--- src/rtl/rr_arbiter_param.sv ---
// Parametrised N-way round-robin arbiter with registered one-hot grant and bounded grant hold.
// Define RR_ARB_MASK_EN to add the req_mask input (effective request = req & ~req_mask).
module rr_arbiter_param #(
    parameter  int N        = 4,
    parameter  int MAX_HOLD = 1,
    localparam int IDW      = $clog2(N)
) (
    input  logic           clk,
    input  logic           rst,
    input  logic [N-1:0]   req,
`ifdef RR_ARB_MASK_EN
    input  logic [N-1:0]   req_mask,
`endif
    output logic [N-1:0]   gnt,
    output logic           gnt_valid,
    output logic [IDW-1:0] gnt_id
);

    localparam logic [7:0] HOLD_MAX = 8'(MAX_HOLD);

    logic [IDW-1:0] last;
    logic [7:0]     hold_cnt;

    logic [N-1:0]   ereq;
    logic [N-1:0]   cand;
    logic [N-1:0]   rot;
    logic           cur_req;
    logic           others;
    logic           win_found;
    logic [IDW-1:0] win;

    logic [N-1:0]   gnt_nxt;
    logic           valid_nxt;
    logic [IDW-1:0] id_nxt;
    logic [IDW-1:0] last_nxt;
    logic [7:0]     hold_nxt;

`ifdef RR_ARB_MASK_EN
    assign ereq = req & ~req_mask;
`else
    assign ereq = req;
`endif

    // gnt is one-hot (or zero when idle), so it doubles as the mask of the current owner.
    assign cur_req = |(ereq & gnt);
    assign others  = |(ereq & ~gnt);
    assign cand    = ereq & ~gnt;

    // Rotate the candidates so that bit 0 is requester last+1, then take the lowest set bit.
    always_comb begin
        int s;
        // NOTE: every always_comb output gets a default first so no path leaves it unassigned (no latch).
        s         = 0;
        win       = '0;
        win_found = 1'b0;
        rot       = N'({cand, cand} >> (32'(last) + 32'd1));
        for (int j = 0; j < N; j++) begin
            if (!win_found && rot[j]) begin
                win_found = 1'b1;
                s         = int'(last) + 1 + j;
                if (s >= N) s = s - N;
                win       = IDW'(s);
            end
        end
    end

    always_comb begin
        gnt_nxt   = gnt;
        valid_nxt = gnt_valid;
        id_nxt    = gnt_id;
        last_nxt  = last;
        hold_nxt  = hold_cnt;
        if (cur_req && (!others || hold_cnt < HOLD_MAX)) begin
            // Owner keeps the grant; the counter saturates at MAX_HOLD.
            if (hold_cnt < HOLD_MAX) hold_nxt = hold_cnt + 8'd1;
        end else if (win_found) begin
            gnt_nxt   = {{(N-1){1'b0}}, 1'b1} << win;
            valid_nxt = 1'b1;
            id_nxt    = win;
            last_nxt  = win;
            hold_nxt  = 8'd1;
        end else begin
            // Nobody else requesting: go idle, keeping last as the previous owner.
            gnt_nxt   = '0;
            valid_nxt = 1'b0;
            id_nxt    = '0;
        end
    end

    always_ff @(posedge clk) begin
        // NOTE: sequential state uses non-blocking assignments so all registers update together.
        if (!rst) begin
            gnt       <= '0;
            gnt_valid <= 1'b0;
            gnt_id    <= '0;
            last      <= IDW'(N - 1);
            hold_cnt  <= 8'd0;
        end else begin
            gnt       <= gnt_nxt;
            gnt_valid <= valid_nxt;
            gnt_id    <= id_nxt;
            last      <= last_nxt;
            hold_cnt  <= hold_nxt;
        end
    end

endmodule

--- config.mk ---
export PLATFORM = ihp-sg13g2
export DESIGN_NAME = rr_arbiter_param
export DESIGN_NICKNAME = d
export VERILOG_FILES = /design/src/rtl/rr_arbiter_param.sv
export SDC_FILE = /design/constraint.sdc
export NUM_CORES = 1
export LEC_CHECK = 0
export CORE_AREA = 18 18 81 84
export CTS_CLUSTER_SIZE = 7
export DETAILED_ROUTE_END_ITERATION = 8
export DIE_AREA = 0 0 99 102
export DONT_BUFFER_PORTS = 1
export GPL_ROUTABILITY_DRIVEN = 0
export PLACE_DENSITY = 0.61
export RECOVER_POWER = 25
export SLEW_MARGIN = 10
export SYNTH_ARGS = -nofsm -noshare
export SYNTH_HDL_FRONTEND = slang
export SYNTH_SLANG_ARGS = --single-unit
--- constraint.sdc ---
create_clock -name clk -period 1.2 [get_ports clk]
set_input_delay 0.12 -clock clk [delete_from_list [all_inputs] [get_ports clk]]
set_output_delay 0.12 -clock clk [all_outputs]
set_load 0.01 [all_outputs]
# ---- Word level (Yosys, flattened, before mapping)
# Index checks and enable logic that the tools add are counted.
dict set report totals {
  output_inout_bits 7
  n_memories 0
  reg_bits 17
  rom_bits 0
  elab_cells 59
  ram_bits 0
  latch_bits 0
  inputBits 6
}
dict set report classes {
  eq_ne 1
  magnitude_cmp 5
  div 0
  shifts 2
  mux 18
  reduce_logical 14
  bitwise_logic 4
  mul 0
  addsub 10
}
# operator count
set ops {}
lappend ops {{8-bit two-way mux} 3}
lappend ops {{2-bit two-way mux} 9}
lappend ops {{4-bit by 3-bit greater-or-equal comparator with 1-bit output, second input constant} 3}
lappend ops {{3-bit by 2-bit adder with 4-bit output, second input constant} 2}
lappend ops {{8-bit by 1-bit adder with 8-bit output, second input constant} 1}
lappend ops {{4-bit bitwise AND} 2}
lappend ops {{8-bit by 1-bit < comparator with 1-bit output, second input constant} 1}
lappend ops {{4-bit OR reduction} 2}
lappend ops {{8-bit by 3-bit >> shifter with 4-bit output} 1}
lappend ops {{2-bit by 1-bit subtractor with 2-bit output, second input constant} 4}
lappend ops {{2-bit by 1-bit adder with 3-bit output, second input constant} 2}
lappend ops {{1-bit two-way mux} 5}
lappend ops {{3-bit by 1-bit adder with 4-bit output, second input constant} 1}
lappend ops {{1-bit logical AND} 4}
lappend ops {{1-bit zero test} 4}
lappend ops {{4-bit two-way mux} 1}
lappend ops {{4-bit NOT} 1}
lappend ops {{2-bit AND reduction} 2}
lappend ops {{1-bit by 2-bit left shift with 4-bit output, first input constant} 1}
lappend ops {{3-bit greater-or-equal comparator, second input constant} 1}
lappend ops {{2-bit != test, second input constant} 1}
lappend ops {{2-bit nonzero test} 1}
lappend ops {{1-bit logical OR} 1}
lappend ops {{1-bit NOT} 1}

# ---- Depth between registers and ports, before layout
# Gate-level depths: netlist of the first run.
dict set report depth {
  depth_word 15
  mapped_depth 6
  ltp_nobuf 6
}

# ---- Least setup slack after synthesis of the first run
# OpenSTA, ideal clock, no wires.
dict set report synth_path {
  kind {reg-to-reg}
  from {register gnt[0]}
  to {register gnt[2]}
  arrival_ps 993
  setup_slack_ps 91
  required_ps 1083
  synth_period_minus_slack_ps 1109
  n_path_buf 0
  setup_time_ps 117
  path_stages_with_launch 7
  cell_sequence {dfrbpq_1 nand2b_2 nand4_1 a21oi_2 or2_2 o21ai_1 and2_1}
}
dict set report synth_via {
  elab_chain_len 15
  elab_cells_between_ends 25
  classes_between {shift: 2; mux: 9; bitwise: 3; reduce/logical: 11}
}
# item line
set synth_rtl {}
lappend synth_rtl {{start: declaration} 14} ;# output logic [N-1:0] gnt,
lappend synth_rtl {{start signal: assignment} 99} ;# gnt <= gnt_nxt;
lappend synth_rtl {{4-bit NOT} {46, 47}}
lappend synth_rtl {{4-bit bitwise AND} {46, 47}}
lappend synth_rtl {{8-bit by 3-bit >> shifter with 4-bit output} 56} ;# rot = N'({cand, cand} >> (32'(last) + 32'd1));
lappend synth_rtl {{1-bit two-way mux} 58} ;# if (!win_found && rot[j]) begin
lappend synth_rtl {{1-bit zero test} 58}
lappend synth_rtl {{1-bit logical AND} 58}
lappend synth_rtl {{1-bit two-way mux} 58}
lappend synth_rtl {{1-bit zero test} 58}
lappend synth_rtl {{1-bit logical AND} 58}
lappend synth_rtl {{1-bit two-way mux} 58}
lappend synth_rtl {{1-bit zero test} 58}
lappend synth_rtl {{1-bit logical AND} 58}
lappend synth_rtl {{2-bit two-way mux} 58}
lappend synth_rtl {{1-bit by 2-bit left shift with 4-bit output} 77} ;# gnt_nxt = {{(N-1){1'b0}}, 1'b1} << win;
lappend synth_rtl {{4-bit two-way mux} 76} ;# end else if (win_found) begin
# Several ways; a longest one is shown, not always the timed one.
# A chain may end at the register's enable or synchronous reset.

# ---- Final worst setup path of the first run
dict set report layout_path {
  from {register gnt[0]}
  to {register gnt[0]}
}
# The elaborated chain is that of the path after synthesis.

==> summary.txt, run 1 <==
GRT Util Overall = 3.70%
initial DRC count = 17
post-synthesis simple-gate area fraction = 27.3%
Synth area leaders = dfrbpq_1, and2_1, nand2_1
vias per inst = 5.45
Yosys Warn Count = 1
Leak Pwr = 149 nW
Worst setup EP type = register
layout cell share with drive strength beyond 1 = 10.8%
Yosys top cell area share = 57.8%
hpwl dp = 1860 µm
Crit Path Max Fanout = 4
Slowest-stage cell, CP = dfrbpq_1
Tot Pwr = 1.66 mW
CTS max path bufs = 2
GR Overflow Total = 0
WP data arrival = 1.17 ns
Max VDD drop = 4400 µV
synthesis-to-layout area growth = 19.9%
cell family with most CP delay = simple AND/OR/NAND/NOR gates
unrepaired setup endpoints after global routing = no
vias in the first global route = 674
HP Class = input port to register
Vias = 654
setup violators final = 0
Final Util = 43.1%
Buf+Inv Stages, Crit Path = 1
IO buf count = 0
initial core utilization = 35.9%
Hold Slack = 0.0230 ns
Final Cycle Share = 91.5%
Slew headroom = 94.1%
max-fanout violation count = 0
Tapcells = 0
Antenna Violating Nets Remaining = 0
clk slew on worst S/H paths = 0.06 ns
Syn Area/Cell = 17.4 µm²
FF/Latch Area = 833 µm²
worst skew pair latency = 0.19 ns
global-route wire length before repair = 3940 µm
Post-route DRC = 0
Inserted Clock Buffers = 5
Peak Freq = 911 MHz
Rows = 17
endpoints failing hold = 0
xor/xnor share of the synthesized area = 0%
CTS HTree Levels = 2
Layout Nets = 125
ys flop type = dfrbpq_1
CP peak stage delay = 0.19 ns
I/O pin cnt = 13
CTS root buf = buf_2
multiplexer share of the synthesized area = 0%
drt first pass iters = 4
CP Launch Type = register
drt total wl = 2430 µm
post-synthesis compound-gate area fraction = 12.8%
largest net degree at the start of global routing = 8
Cell Area, Synth = 0.00144 mm²
Multi-input gate area = 581 µm²
Post-synth top cells = dfrbpq_1, and2_1, nand2_1
fill count = 244
antenna cells = 0
status = finished, final reports clean
initial antenna violation count = 0
Cell Pwr Density = 962 mW/mm²
fin. max-slew vios = 0
CTS tree = built
Netlist cell types = 19
Synth area leader = dfrbpq_1
CP required = 1.28 ns
die height = 102 µm
Post-Syn Instances = 83
Setup CP Type = register to register
worst slew pin tran = 0.148 ns
crit path time final = 1.10 ns
critical-path cell list = buf_1, a22oi_1, and2_1, o21ai_1, nand2b_1, o21ai_1, and2_1
FF+latch count, synth = 17
count leader, synth = dfrbpq_1
largest family of logic cells by synthesized area = simple AND/OR/NAND/NOR gates
CTS Sinks = 17
final setup skew = 0.00611 ns
Fin Setup TNS = 0 ns
max cap viols = 0
Seq/Total Area, Yosys = 57.8%
Avg WL per Cell = 20.3 µm
Die ar. = 0.0101 mm²
Core ar. = 0.00401 mm²
Die Wd = 99 µm
[metal layers]
| layer | share of wire [%] | vias to the layer above | wire length, µm | GRT usage (%) |
|---|---|---|---|---|
| Metal5 | 0 | - | 0 | 0 |
| Metal4 | 1.9 | 0 | 46 | 0.0940 |
| Metal3 | 47 | 8 | 1140 | 6.02 |
| Metal2 | 51 | 292 | 1240 | 8.98 |
| Metal1 | - | 354 | - | - |
[report_power, final]
part | switching [mW] | internal (mW)
Sequential | 0.0623 | 0.914
Clock | 0.128 | 0.0902
Combinational | 0.259 | 0.208
Total | 0.450 | 1.21
[cell families after synthesis]
| group | Yosys count |
|---|---|
| other | 1 |
| buffers and inverters | 4 |
| and+or+nand+nor | 44 |
| AOI/OAI and AO/OA | 17 |
| DFF | 17 |
[cells in the final DEF (no fill, tap or decap), drive strengths merged]
master       count
a21oi            5
a221oi           3
a22oi            5
and2            10
buf             17
dfrbpq          17
dlygate4sd3      1
inv              7
nand2           10
nand2b           7
nand3            2
nand4            1
nor2             6
nor2b            3
nor3             2
nor4             2
o21ai            4
or2              1
tiehi           17
[flip-flops by register name, summed over array words and instances (netlist names)]
register	flops
hold_cnt	8
gnt_id	2
gnt_valid	1
gnt	4
last	2
[final timing paths]
| check | end | cells after the start | startpoint | slack [ns] |
|---|---|---|---|---|
| max | gnt[0] | 7 | gnt[0] | 0.10 |
| min | hold_cnt[1] | 2 | rst | 0.02 |
| max reg2reg | gnt[0] | 7 | gnt[0] | 0.10 |
| min reg2reg | hold_cnt[3] | 1 | hold_cnt[3] | 0.28 |
[area by class of cell]
type                            count  area share [%]
Timing Repair Buffer               13            6.20
Clock buffer                        5            2.63
Multi-Input combinational cell     61            33.6
Sequential cell                    17            48.2
Inverter                            4            1.26
Clock inverter                      3           0.945
Tie cell                           17            7.14
[metrics by stage]
stage / std cells / worst slack (ns) / area [µm²]
after detailed placement: 107 / 0.0490 / 1610
after global placement: 107 / 0.0909 / 1610
after CTS: 115 / 0.0183 / 1680
after floorplan: 99 / 0.0905 / 1560
final: 120 / 0.102 / 1730
after global routing: 120 / 0.0234 / 1730
[repair_timing]
action                                  in CTS  in global routing
hold buffers                                 0                  1
setup buffers                                0                  4
gates resized for setup                      0                  1
hold endpoints to repair                     0                  3
endpoints found under the setup margin       0                  8
No activity file was read; power rests on OpenSTA's default activity.
==> run 2: changes to the inputs <==
--- a/config.mk
+++ b/config.mk
@@ -13,6 +13,7 @@
 export GPL_ROUTABILITY_DRIVEN = 0
 export PLACE_DENSITY = 0.61
 export RECOVER_POWER = 25
+export SETUP_SLACK_MARGIN = 0.4
 export SLEW_MARGIN = 10
 export SYNTH_ARGS = -nofsm -noshare
 export SYNTH_HDL_FRONTEND = slang
==> constraint.sdc (replaced) <==
create_clock -name clk -period 1.2 [get_ports clk]
set_input_delay 0.12 -clock clk [delete_from_list [all_inputs] [get_ports clk]]
set_output_delay 0.12 -clock clk [all_outputs]
set_load 0.05 [all_outputs]
==> summary.txt, run 2 (same netlist as run 1, synthesis figures left out) <==
status = finished, final reports clean
Top reg by flops = hold_cnt
CP Launch Type = register
unrepaired setup endpoints after global routing = yes
Clock Power Share = 11.8%
Fin Setup TNS = 0 ns
Slowest-stage cell, CP = dfrbpq_2
global-route wire length before repair = 4260 µm
drt total wl = 2630 µm
sequential share of power = 55.5%
worst skew pair latency = 0.19 ns
Layout Nets = 135
dpl cell area = 0.00162 mm²
synthesis-to-layout area growth = 30.2%
routing usage on Metal4 = 0.0470%
Core ar. = 0.00401 mm²
final setup skew = 0.00575 ns
Max VDD drop = 6290 µV
CTS HTree Levels = 2
Slew headroom = 88.6%
WP data arrival = 1.15 ns
Place WS = 0.124 ns
CP required = 1.27 ns
Leak Pwr = 138 nW
Antenna Violating Nets Remaining = 0
Metal2 Use GR = 10.9%
Top Registers = hold_cnt: 8 flops, gnt: 4 flops
initial antenna violation count = 0
Tapcells = 0
Peak Freq = 930 MHz
I/O pin cnt = 13
setup violators final = 0
Avg WL per Cell = 20.2 µm
Tot Pwr = 1.87 mW
CTS max path bufs = 2
GRT Max-Usage Layer = Metal2
GR Overflow Total = 0
Hold Slack = 0.0184 ns
CTS Sinks = 17
antenna cells = 0
Worst setup EP type = register
max-fanout violation count = 0
Setup WS post-layout = 0.125 ns
largest net degree at the start of global routing = 8
Die Wd = 99 µm
Metal3 Resource Use GR = 6.06%
crit path time final = 1.07 ns
CP peak stage delay = 0.21 ns
WL Metal4 = 111 µm
routed wl Metal3 = 1120 µm
HP Class = input port to register
commonest non-fill, non-tap cell in the layout = tiehi
drt first pass iters = 4
Rows = 17
GRT Util Overall = 4.12%
endpoints failing hold = 0
Pint = 1.27 mW
CTS tree = built
fin. max-slew vios = 0
hpwl dp = 1850 µm
IO buf count = 0
die height = 102 µm
number of flip-flops in the largest register = 8
Setup CP Type = register to register
vias per inst = 5.38
most used cells in the layout excluding fill and tap cells = tiehi, buf_1, dfrbpq_1
layout cell share with drive strength beyond 1 = 24.6%
Psw = 595 µW
fin cells = 130
Crit Path Max Fanout = 5
Cell Pwr Density = 996 mW/mm²
Die ar. = 0.0101 mm²
Final Cycle Share = 89.6%
CTS root buf = buf_2
Sw Share = 31.9%
Post-route DRC = 0
Vias = 700
Comb power frac = 32.8%
Final Util = 46.8%
initial DRC count = 80
Final Cell Area = 0.00188 mm²
clk slew on worst S/H paths = 0.06 ns
max cap viols = 0
critical-path cell list = buf_1, a22oi_1, and2_2, a21oi_2, or2_2, o21ai_1, and2_1
initial core utilization = 35.9%
Inserted Clock Buffers = 5
placed cells = 106
worst slew pin tran = 0.286 ns
Metal2 Wirelength = 1400 µm
vias in the first global route = 709
==> run 2: changes by cell type in the layout (fill, tap and decap cells not counted), sizes merged <==
cell | before | now
buf | 17 | 27
==> run 2: worst max-delay path: cells and delay by family, from the launching register on <==
family | cells | cell delay (ns)
simple gates | 3 | 0.42
compound gates | 3 | 0.24
flops | 1 | 0.21
buf+inv | 1 | 0.07
==> run 2: routing by layer <==
metal   vias to the layer above  share of wire (%)
Metal5                        -                  0
Metal4                        0                4.2
Metal2                      301                 53
Metal3                       24                 42
Metal1                      375                  -
==> run 2: final timing paths <==
| path | startpoint | to | slack, ns | depth (start not counted) |
|---|---|---|---|---|
| hold reg to reg | hold_cnt[5] | hold_cnt[5] | 0.28 | 1 |
| setup reg to reg | gnt[3] | gnt[2] | 0.13 | 7 |
| hold / removal | rst | last[1] | 0.02 | 1 |
| setup / recovery | gnt[3] | gnt[2] | 0.13 | 7 |
==> run 2: power by group through the flow <==
stage	combinational, mW	sequential, mW	clock (mW)
5_1_grt	0.679	1.05	0.258
6_report	0.612	1.04	0.220
3_3_place_gp	0.473	1.05	0
3_5_place_dp	0.478	1.06	0
2_1_floorplan	0.299	1.11	0
4_1_cts	0.557	1.04	0.230
==> run 2: final cells by class <==
| type | instances | area (µm²) |
|---|---|---|
| fillers | 252 | 2130 |
| flip-flops and latches | 17 | 838 |
| multi-input cells | 61 | 644 |
| repair buffers | 23 | 187 |
| tie cells | 17 | 123 |
| clock buffers | 5 | 45.4 |
| inverters | 4 | 21.8 |
| clock inverters | 3 | 16.3 |
==> run 2: what timing repair did <==
| action | CTS | global route |
|---|---|---|
| hold endpoints to repair | 0 | 2 |
| hold buffers | 0 | 1 |
| resized for setup | 9 | 8 |
| pin swaps | 9 | 10 |
| endpoints found under the setup margin | 17 | 19 |
| setup buffers | 10 | 5 |
